### src/rtl/mux_port_arbiter.sv
// mux_port_arbiter: two-requester round-robin arbiter driving the select of a
// shared 2:1 mux. Grants, selector and preempt are all registered.
// Optional forced release on contention is enabled by `ARB_HOLD_LIMIT_EN
// (owner is released after MAX_HOLD cycles while the other side waits).
module mux_port_arbiter #(
   parameter int unsigned MAX_HOLD = 16
) (
   input  logic clk,
   input  logic rst_n,
   input  logic req0,
   input  logic req1,
   output logic gnt0,
   output logic gnt1,
   output logic selector,
   output logic busy,
   output logic preempt
);

   typedef enum logic [1:0] {
      IDLE = 2'd0,
      OWN0 = 2'd1,
      OWN1 = 2'd2
   } state_t;

`ifdef ARB_HOLD_LIMIT_EN
   localparam bit HOLD_LIMIT = 1'b1;
`else
   // No forced release: force_rel folds to 0, preempt stays 0 and the
   // hold counter has no observable effect.
   localparam bit HOLD_LIMIT = 1'b0;
`endif

   state_t     state_q, state_d;
   logic       last_q, last_d;
   logic       sel_q, sel_d;
   logic [7:0] hold_cnt_q, hold_cnt_d;
   logic       preempt_q, preempt_d;
   logic       force_rel;
   logic       forced;
   logic       entry;

   // Owner has used its slot while the other side is still waiting
   assign force_rel = HOLD_LIMIT && req0 && req1 && (hold_cnt_q == 8'(MAX_HOLD - 1));

   // State register
   always_ff @(posedge clk or negedge rst_n) begin
      if (!rst_n) state_q <= IDLE;
      else        state_q <= state_d;
   end

   // Next-state: round-robin on ties, direct handover, optional forced release
   always_comb begin
      state_d = state_q;
      forced  = 1'b0;
      case (state_q)
         IDLE: begin
            if (req0 && req1) state_d = last_q ? OWN0 : OWN1;
            else if (req0)    state_d = OWN0;
            else if (req1)    state_d = OWN1;
         end
         OWN0: begin
            if (req0) begin
               if (force_rel) begin
                  state_d = OWN1;
                  forced  = 1'b1;
               end
            end else begin
               state_d = req1 ? OWN1 : IDLE;
            end
         end
         OWN1: begin
            if (req1) begin
               if (force_rel) begin
                  state_d = OWN0;
                  forced  = 1'b1;
               end
            end else begin
               state_d = req0 ? OWN0 : IDLE;
            end
         end
         default: state_d = IDLE;
      endcase
   end

   // Outputs decoded from registered state/flops only
   always_comb begin
      gnt0     = (state_q == OWN0);
      gnt1     = (state_q == OWN1);
      busy     = (state_q != IDLE);
      selector = sel_q;
      preempt  = preempt_q;
   end

   // Pointer, selector and hold counter follow the next state; selector is
   // left alone in IDLE so the mux does not toggle
   always_comb begin
      entry     = (state_d != IDLE) && (state_d != state_q);
      last_d    = last_q;
      sel_d     = sel_q;
      preempt_d = forced;
      if (entry) begin
         last_d = (state_d == OWN1);
         sel_d  = (state_d == OWN1);
      end
      if (state_d == IDLE)      hold_cnt_d = 8'd0;
      else if (entry)           hold_cnt_d = 8'd0;
      else if (&hold_cnt_q)     hold_cnt_d = hold_cnt_q;
      else                      hold_cnt_d = hold_cnt_q + 8'd1;
   end

   // Datapath registers; last resets to 1 so requester 0 wins the first tie
   always_ff @(posedge clk or negedge rst_n) begin
      if (!rst_n) begin
         last_q     <= 1'b1;
         sel_q      <= 1'b0;
         hold_cnt_q <= 8'd0;
         preempt_q  <= 1'b0;
      end else begin
         last_q     <= last_d;
         sel_q      <= sel_d;
         hold_cnt_q <= hold_cnt_d;
         preempt_q  <= preempt_d;
      end
   end

endmodule

### config.mk
export PLATFORM = asap7
export DESIGN_NAME = mux_port_arbiter
export DESIGN_NICKNAME = d
export VERILOG_FILES = /design/src/rtl/mux_port_arbiter.sv
export SDC_FILE = /design/constraint.sdc
export NUM_CORES = 1
export LEC_CHECK = 0
export ABC_AREA = 1
export BUFFER_PORTS_ARGS = -buffer_cell BUFx4_ASAP7_75t_R
export CORE_AREA = 1.2 1.2 5.3 5.5
export CORNER = BC
export DETAILED_ROUTE_END_ITERATION = 8
export DIE_AREA = 0 0 6.5 6.7
export GPL_TIMING_DRIVEN = 0
export PLACE_DENSITY = 0.58
export SLEW_MARGIN = 30
export SYNTH_ARGS = -nofsm -noshare
export SYNTH_HDL_FRONTEND = slang
export SYNTH_SLANG_ARGS = --single-unit
### constraint.sdc
# times in ps, capacitances in fF
create_clock -name clk -period 170 [get_ports clk]
set_clock_uncertainty 5 [all_clocks]
set_input_delay 25.5 -clock clk [delete_from_list [all_inputs] [get_ports clk]]
set_output_delay 25.5 -clock clk [all_outputs]
set_load 1 [all_outputs]
==> impl_results.md, run 1 <==
* Status: complete, no violations
* CTS buffer count at 3
* Filler instances at 95
* Maximum fanout along the worst path at 6
* Post-Syn Instances at 32
* Drt total wl at 66 um
* Row Count at 15
* Pre-CTS setup slack at 32.4 ps
* Synth Register Bits at 4
* Grt total ovfl at 0
* Unrepaired setup endpoints after global routing: no
* Worst Reg2Reg Path Length in Cells at 5
* Slowest CP cell: DFFASRHQNx1
* Syn Area/Cell at 0.134 um2
* DRT antenna net count at 0
* Via Count at about 280
* Clk sinks at 4
* Gr usage total at ~2.3%
* CP bufs+invs at 3
* Initial DRT Pass Iterations at 2
* Max clock buf depth at 2
* RR Endpoint: last_q
* Fin util at 38.5%
* Crit Path Class: reg2out
* Max_cap viols at 0
* CTS H-tree depth at 1
* M2 wire length at 23 um
* Critical-path cell list: BUFx6f, INVx1, NOR2x1, BUFx4
* # DRC at 0
* Worst Tran Pin Value at 32.6 ps
* Setup TNS at 0 ps
* Final Wtd Congestion at ~0.45
* Reg2Reg Setup Slack at 32 ps
* WL M4 at 2 um
* Die X at 6.50 um
* First-pass GRT wire length at 124 um
* Hold-fix buffers, CTS at 1
* Clock-pin slew on the worst setup and hold paths at 7 ps
* Fmax at 6410 MHz
* Max incr delay on CP at 41 ps
* Cell family with most CP delay: buffers and inverters
* Worst setup margin at 13.9 ps
* Post-route clock period utilization at 91.8%
* Worst Setup End Kind: output pin
* Sequential area share after synthesis at 35.3%
* Worst hold path class: in2async
* Netlist cell types at 15
* # diodes at 0
* Postcts setup bufs at 0
* Critical path arrival at between 100 and 150 ps
* Die ar. at 43.6 um2
* I/O Pins at 9
* Nets at 52
* Critical Path Start Type: flop
* Detail-routed via count per cell at 3.72
* Syn Std Cell Area at 4.30 um2
* Post-CTS Resized at 0
* WP data required at 140 ps
* Root Buffer: BUFx2
* # port buffers at 7
* Hold Vio Cnt, Final at 0
* HPWL after DPL at 58.6 um
* Vias in the first global route at 310
* Slew HR at 89.8%
* Fin. max-slew vios at 0
* Leading area contributor after synthesis: DFFASRHQNx1
* Fin Hold WS at 3.89 ps
* IR drop worst, VDD at 6.81 mV
* Area growth, synth to finish at 46.8%
* Static Leak at 3.09 nW
* Share of layout cells above drive strength 1 at a little under half
* Crit Reg-Reg Startpoint: state_q[1]
* Post-synth top area share at 35.3%
* Core Area at 16.4 um2
* CTS tree: done
* Max layer used: M5
* DR WL M3 at 31 um
* Synth top area cells: DFFASRHQNx1 35%, OAI21x1 11%, NAND2x2 10%
* DR WL/cell at 0.868 um
* Final setup fails at 0
* Synth warn at 1
* DRT iter0 DRCs at 2
* Largest net degree at the start of global routing at 7
* Initial core utilization at 26.2%
* Period minus WS final at 156 ps
* Cell Pwr Density at 44100 nW/um2
* Clock Latency Late Sink at 25 ps
* Die height at 6.70 um
==> cells in the final DEF, fill, tap and decap left out <==
cell and count:
AND2x2 1, AOI21x1 3, BUFx2 5, BUFx4 7
BUFx6f 2, DFFASRHQNx1 4, INVx1 4, INVx3 1
NAND2x1 3, NAND2x2 3, NOR2x1 2, NOR2x2 1
OAI21x1 4, TIEHIx1 4, TIELOx1 1, XOR2x2 1
==> per-layer routing <==
| layer | vias to the layer above | GRT usage [%] |
|---|---|---|
| M7 | - | 0 |
| M6 | 0 | 0 |
| M5 | 0 | 2.88 |
| M4 | 6 | 0.194 |
| M3 | 13 | 4.34 |
| M2 | 148 | 4.28 |
| M1 | 116 | - |
==> power breakdown <==
part           switching, mW  internal (mW)
Combinational         0.0839         0.0844
Clock                 0.0137         0.0232
Sequential            0.0137         0.0593
==> stage by stage <==
| stage | instances | power (mW) | cell area [um2] |
|---|---|---|---|
| 2_1_floorplan | 35 | 0.202 | 4.43 |
| 3_3_place_gp | 72 | 0.242 | 6.02 |
| 3_5_place_dp | 72 | 0.243 | 6.02 |
| 4_1_cts | 76 | 0.281 | 6.31 |
| 5_1_grt | 76 | 0.292 | 6.31 |
| 6_report | 76 | 0.278 | 6.31 |
==> synthesized netlist by cell type (all sizes together) <==
library cell	n
DFFASRHQN	4
TIEHI	1
AND2	1
BUF	3
XOR2	1
INV	5
NOR2	3
TIELO	1
OAI21	4
AOI21	3
NAND2	6
==> registers in the layout, summed over array words and instances (netlist names) <==
signal and count:
last_q 1, selector 1, state_q 2
==> logic make-up (layout without fill, tap and decap cells) <==
kind of cell	count (synthesis)	count (layout)	share of synthesized area, %
AOI/OAI and AO/OA	7	7	19.0
xor gates and xnor gates	1	1	3.73
buffers and inverters	8	19	14.2
DFF	4	4	35.3
other	2	5	2.03
and+or+nand+nor	10	10	25.8
==> area by class of cell <==
cell class / instances / area [um2] / share of cell area [%]
buffer: 3 / 0.365 / 5.77
clock buffer: 3 / 0.219 / 3.46
inverter: 5 / 0.248 / 3.93
multi-input combinational: 18 / 2.08 / 33.0
sequential: 4 / 1.52 / 24.0
tap: 30 / 0.875 / 13.9
tie: 5 / 0.219 / 3.46
timing repair buffer: 8 / 0.787 / 12.5
==> worst max path at each step <==
stage / end / cells after the start / slack [ps] / from
after floorplan: last_q / 5 / 36 / state_q[1]
after global placement: last_q / 5 / 33 / state_q[1]
after detailed placement: last_q / 5 / 32 / state_q[1]
after CTS: gnt1 / 4 / 14 / state_q[0]
after global routing: gnt1 / 4 / 9 / state_q[0]
final: gnt1 / 4 / 14 / state_q[0]
No activity file was read; power rests on OpenSTA's default activity.
==> run 2, diff against run 1 <==
- BUFFER_PORTS_ARGS: -buffer_cell BUFx4_ASAP7_75t_R -> -buffer_cell BUFx2_ASAP7_75t_R
==> run 2 against run 1 <==
Effect of this change: count of clock-buffer cells in the layout is the same; clock power down 1%; largest power group unchanged; sequential power hardly changed; sequential cell count did not move; final area down 3.2%.
==> impl_results.md, run 2 (synthesis results as in run 1) <==
* Fin. max-slew vios at 0 (unchanged)
* WP data required at 140 ps (about the same)
* # diodes at 0 (unchanged)
* Die ar. at 43.6 um2 (unchanged)
* Max_cap viols at 0 (unchanged)
* Drt total wl at 64 um (-3.0%)
* Commonest non-fill, non-tap cells in the layout: 12 x BUFx2, 4 x INVx1, 4 x OAI21x1, 4 x DFFASRHQNx1, 4 x TIEHIx1
* Clock-pin slew on the worst setup and hold paths at 7 ps (about the same)
* Detail-routed via count per cell at 3.71 (-0.35%)
* WL M4 at 3 um (+50%)
* Slew HR at 89.5% (-0.27 points)
* CTS tree: done
* Max clock buf depth at 2 (unchanged)
* DRT antenna net count at 0 (unchanged)
* CTS H-tree depth at 1 (unchanged)
* Nets at 52 (unchanged)
* Area growth, synth to finish at 42.0%
* Initial core utilization at 26.2% (unchanged)
* Slowest CP cell: DFFASRHQNx1
* Unrepaired setup endpoints after global routing: no
* Pre-CTS setup slack at 32.0 ps (-0.435 ps)
* Worst Tran Pin Value at 33.5 ps (+0.856 ps)
* Fin util at 37.2% (-1.2 points)
* Area of placed instances at 5.82 um2 (-3.4%)
* Final Wtd Congestion at 0.447 (about the same)
* Worst hold path class: in2async
* # DRC at 0 (unchanged)
* Crit Path Class: reg2out
* Critical Path Start Type: flop
* DRT iter0 DRCs at 8 (+6)
* Cell Pwr Density at 43600 nW/um2 (-1.1%)
* Post-CTS Resized at 0 (unchanged)
* First-pass GRT wire length at 125 um (+0.81%)
* Reg2Reg Setup Slack at 31 ps (about the same)
* Via Count at 282 (-0.35%)
* HPWL after DPL at 57.7 um (-1.5%)
* I/O Pins at 9 (unchanged)
* Placed cell count at 72 (unchanged)
* Maximum fanout along the worst path at 6 (unchanged)
* DR WL M3 at 32 um (+3.2%)
* Critical-path cell list: BUFx6f, INVx1, NOR2x1, BUFx2
* Vias in the first global route at 330 (+6.5%)
* Cell family with most CP delay: buffers and inverters
* Root Buffer: BUFx2
* Die X at 6.50 um (unchanged)
* Setup TNS at 0 ps (unchanged)
* Hold Vio Cnt, Final at 0 (unchanged)
* Final setup fails at 0 (unchanged)
* CTS buffer count at 3 (unchanged)
* CP bufs+invs at 3 (unchanged)
* Post-route clock period utilization at 88.7% (-3.1 points)
* Fmax at 6630 MHz (+3.5%)
* Final cell count without fillers at 76 (unchanged)
* Row Count at 15 (unchanged)
* M2 wire length at 22 um (-4.3%)
* Biggest register: state_q
* Status: complete, no violations
* Final instance area at 6.11 um2 (-3.2%)
* Period minus WS final at 151 ps (-5.26 ps)
* Largest net degree at the start of global routing at 7 (unchanged)
* # port buffers at 7 (unchanged)
* IR drop worst, VDD at 7.54 mV (+11%)
* Initial DRT Pass Iterations at 2 (unchanged)
* Postcts setup bufs at 0 (unchanged)
* Clock Latency Late Sink at 25 ps (about the same)
* Max reg flops at 2 (unchanged)
* Worst setup margin at 19.2 ps (+5.26 ps)
* Max incr delay on CP at 41 ps (about the same)
* Hold-fix buffers, CTS at 1 (unchanged)
* Core Area at 16.4 um2 (unchanged)
* Worst Setup End Kind: output pin
* Critical path arrival at 120 ps (-5 ps)
* Commonest non-fill, non-tap cell in the layout: BUFx2
* Static Leak at 2.87 nW (-7.2%)
* Grt total ovfl at 0 (unchanged)
* Clk sinks at 4 (unchanged)
* Filler instances at 99 (+4.2%)
* Die height at 6.70 um (unchanged)
* Gr usage total at 2.29% (-0.052 points)
* Share of layout cells above drive strength 1 at 45.7% (unchanged)
* DR WL/cell at 0.842 um (-3.0%)
==> run 2: changes by cell type in the layout (fill, tap and decap cells not counted) <==
cell   before  now
BUFx4       7    0
BUFx2       5   12
==> run 2: final cells by class <==
| class | count | area [um2] | share of cell area, % |
|---|---|---|---|
| multi-input cells | 18 | 2.08 | 34.1 |
| inverters | 5 | 0.248 | 4.06 |
| tie cells | 5 | 0.219 | 3.58 |
| plain buffers | 3 | 0.365 | 5.97 |
| clock buffers | 3 | 0.219 | 3.58 |
| flip-flops and latches | 4 | 1.52 | 24.8 |
| well taps | 30 | 0.875 | 14.3 |
| repair buffers | 8 | 0.583 | 9.55 |
==> run 2: metrics by stage <==
step	hold WS (ps)	total power, mW
2_1_floorplan	-5.29	0.202
3_3_place_gp	18.6	0.231
3_5_place_dp	19.1	0.232
4_1_cts	1.96	0.269
5_1_grt	1.69	0.280
6_report	1.82	0.266
==> run 2: where the power goes <==
group / total (mW) / internal, mW / switching (mW)
registers: 0.0731 / 0.0594 / 0.0138
logic: 0.156 / 0.0728 / 0.0837
clock network: 0.0365 / 0.0232 / 0.0133
total: 0.266 / 0.155 / 0.111
==> run 2: routing by layer <==
metal  global-route usage (%)  part of all wire (%)
M7                          0                     0
M6                          0                     0
M5                       2.47                    11
M4                      0.485                   4.7
M3                       4.42                    50
M2                       4.02                    34
==> run 2: worst paths after layout <==
path                              end  cells past startpoint  startpoint
max in group asynchronous      last_q                      2       rst_n
max reg2reg                    last_q                      5  state_q[1]
min in group clk           state_q[1]                      3        req1
min                          selector                      2       rst_n
max                              gnt1                      4  state_q[0]
min reg2reg                  selector                      1    selector
==> run 2: worst reg2reg max path: cells and delay by family, from the launching register on <==
family,cells,stage delay [ps]
AO/OA/AOI/OAI,2,24
XOR/XNOR,1,22
flip-flops,1,41
buffers and inverters,1,19
AND/OR/NAND/NOR,1,14
==> run 3, diff against run 2 <==
- clock period: 170 -> 155 ps (I/O delays scaled with it)
==> run 3 against run 2 <==
Effect of this change: combinational power is 11% higher; worst setup slack worse by 13 ps; cell count grew 2.6%; critical path type unchanged; largest power group unchanged.
==> impl_results.md, run 3 (synthesis results as in run 1) <==
* Status: complete, no violations
* Via Count at 290 (+2.8%)
* # DRC at 0 (unchanged)
* Static Leak at 2.96 nW (+3.0%)
* WP data required at 127 ps (-13 ps)
* Worst Tran Pin Value at 33.6 ps (+0.125 ps)
* Max_cap viols at 0 (unchanged)
* IR drop worst, VDD at 8.30 mV (+10%)
* Biggest register: state_q
* # diodes at 0 (unchanged)
* Critical-path cell list: BUFx6f, INVx1, NOR2x1, BUFx2
* Max clock buf depth at 2 (unchanged)
* First-pass GRT wire length at 128 um (+2.4%)
* Internal Pwr Total at 171 uW (+10%)
* Clk sinks at 4 (unchanged)
* Worst Setup End Kind: output pin
* Slew HR at 89.5% (about the same)
* Crit Path Class: reg2out
* Die X at 6.50 um (unchanged)
* Final Wtd Congestion at 0.447 (unchanged)
* Final setup fails at 0 (unchanged)
* Largest net degree at the start of global routing at 7 (unchanged)
* Detail-routed via count per cell at 3.72 (+0.20%)
* CTS H-tree depth at 1 (unchanged)
* Clock power frac at 13.8% (about the same)
* Root Buffer: BUFx2
* Critical path arrival at 120 ps (about the same)
* CTS tree: done
* Reg area at 1.52 um2 (unchanged)
* Slowest CP cell: DFFASRHQNx1
* Period minus WS final at 149 ps
* Core Area at 16.4 um2 (unchanged)
* Sequential Power Share at 27.3% (-0.2 points)
* Gr usage total at 2.34% (+0.051 points)
* Reg2Reg Setup Slack at 15 ps (-15 ps)
* Post-route clock period utilization at 95.9%
* Die ar. at 43.6 um2 (unchanged)
* Worst Reg2Reg Path Length in Cells at 5 (unchanged)
* Hold Vio Cnt, Final at 0 (unchanged)
* Area growth, synth to finish at 45.4%
* Postcts setup bufs at 0 (unchanged)
* DR WL/cell at 0.872 um (+3.5%)
* Crit Reg-Reg Startpoint: state_q[1]
* Multi-input logic area at 2.08 um2 (unchanged)
* Cell Pwr Density at 46900 nW/um2 (+7.7%)
* Share of layout cells above drive strength 1 at 47.9% (+2.3 points)
* RR Endpoint: last_q
* Commonest non-fill, non-tap cells in the layout: 14 x BUFx2, 4 x INVx1, 4 x OAI21x1, 4 x DFFASRHQNx1, 4 x TIEHIx1
* CTS buffer count at 3 (unchanged)
* Initial DRT Pass Iterations at 2 (unchanged)
* Row Count at 15 (unchanged)
* Nets at 54 (+3.8%)
* Fin. max-slew vios at 0 (unchanged)
* Post-CTS Resized at 0 (unchanged)
* DRT iter0 DRCs at 8 (unchanged)
* Max reg flops at 2 (unchanged)
* Critical Path Start Type: flop
* Fin Hold WS at 8.34 ps (+6.52 ps)
* Max incr delay on CP at 41 ps (about the same)
* Commonest non-fill, non-tap cell in the layout: BUFx2
* Clock Latency Late Sink at 25 ps (about the same)
* Sw frac at 41.7% (about the same)
* Vias in the first global route at 341 (+3.3%)
* Fmax at 6730 MHz
* Die height at 6.70 um (unchanged)
* Filler instances at 101 (+2.0%)
* Clock-pin slew on the worst setup and hold paths at 7 ps (about the same)
* Initial core utilization at 26.2% (unchanged)
* Drt total wl at 68 um (+6.3%)
* # port buffers at 7 (unchanged)
* Setup TNS at 0 ps (unchanged)
* Maximum fanout along the worst path at 6 (unchanged)
* Comb power frac at 58.9% (about the same)
* Grt total ovfl at 0 (unchanged)
* I/O Pins at 9 (unchanged)
* Hold-fix buffers, CTS at 3 (+2)
* DRT antenna net count at 0 (unchanged)
* Unrepaired setup endpoints after global routing: no
* HPWL after DPL at 57.7 um (unchanged)
* Switch Pwr at 122 uW (+10%)
* Worst hold path class: in2async
==> run 3: changes by cell type in the layout (fill, tap and decap cells not counted), sizes merged <==
| cell | previous run | this run |
|---|---|---|
| BUF | 14 | 16 |
==> run 3: metal layers <==
layer  wire (um)  track usage, %
M2            23            4.02
M3            35            4.88
M4             2           0.485
M5             5            2.16
M6             0               0
M7             0               0
==> run 3: worst max-delay path, delay by kind of cell, from the launching register on <==
kind / cells / cell delay (ps)
buf+inv: 3 / 45
flops: 1 / 41
simple gates: 1 / 8
==> run 3: final cells by class <==
class                           count  area share, %
Buffer                              3           5.83
Multi-Input combinational cell     18           33.3
Tap cell                           30           14.0
Sequential cell                     4           24.2
Tie cell                            5           3.50
Timing Repair Buffer               10           11.7
Inverter                            5           3.96
Clock buffer                        3           3.50
==> run 3: metrics by stage <==
stage / utilization (%) / setup slack [ps] / std cells / power (mW) / area, um2
2_1_floorplan: - / 21.3 / 35 / 0.222 / 4.43
3_3_place_gp: 35.5 / 18.0 / 72 / 0.253 / 5.82
3_5_place_dp: 35.5 / 17.0 / 72 / 0.254 / 5.82
4_1_cts: 38.1 / 5.94 / 78 / 0.296 / 6.25
5_1_grt: 38.1 / 2.18 / 78 / 0.308 / 6.25
6_report: 38.1 / 6.38 / 78 / 0.293 / 6.25
==> run 3: power by group through the flow <==
stage | logic, mW | registers (mW) | clock network, mW
after CTS | 0.175 | 0.0806 | 0.0403
after global placement | 0.172 | 0.0810 | 0
after detailed placement | 0.173 | 0.0812 | 0
after floorplan | 0.143 | 0.0789 | 0
final | 0.173 | 0.0802 | 0.0404
after global routing | 0.183 | 0.0817 | 0.0430
==> run 3: how the worst max path moves through the flow <==
stage	end	slack (ps)	startpoint
4_1_cts	gnt1	6	state_q[0]
3_5_place_dp	last_q	17	state_q[1]
5_1_grt	gnt1	2	state_q[0]
6_report	gnt1	6	state_q[0]
3_3_place_gp	last_q	18	state_q[1]
2_1_floorplan	last_q	21	state_q[1]
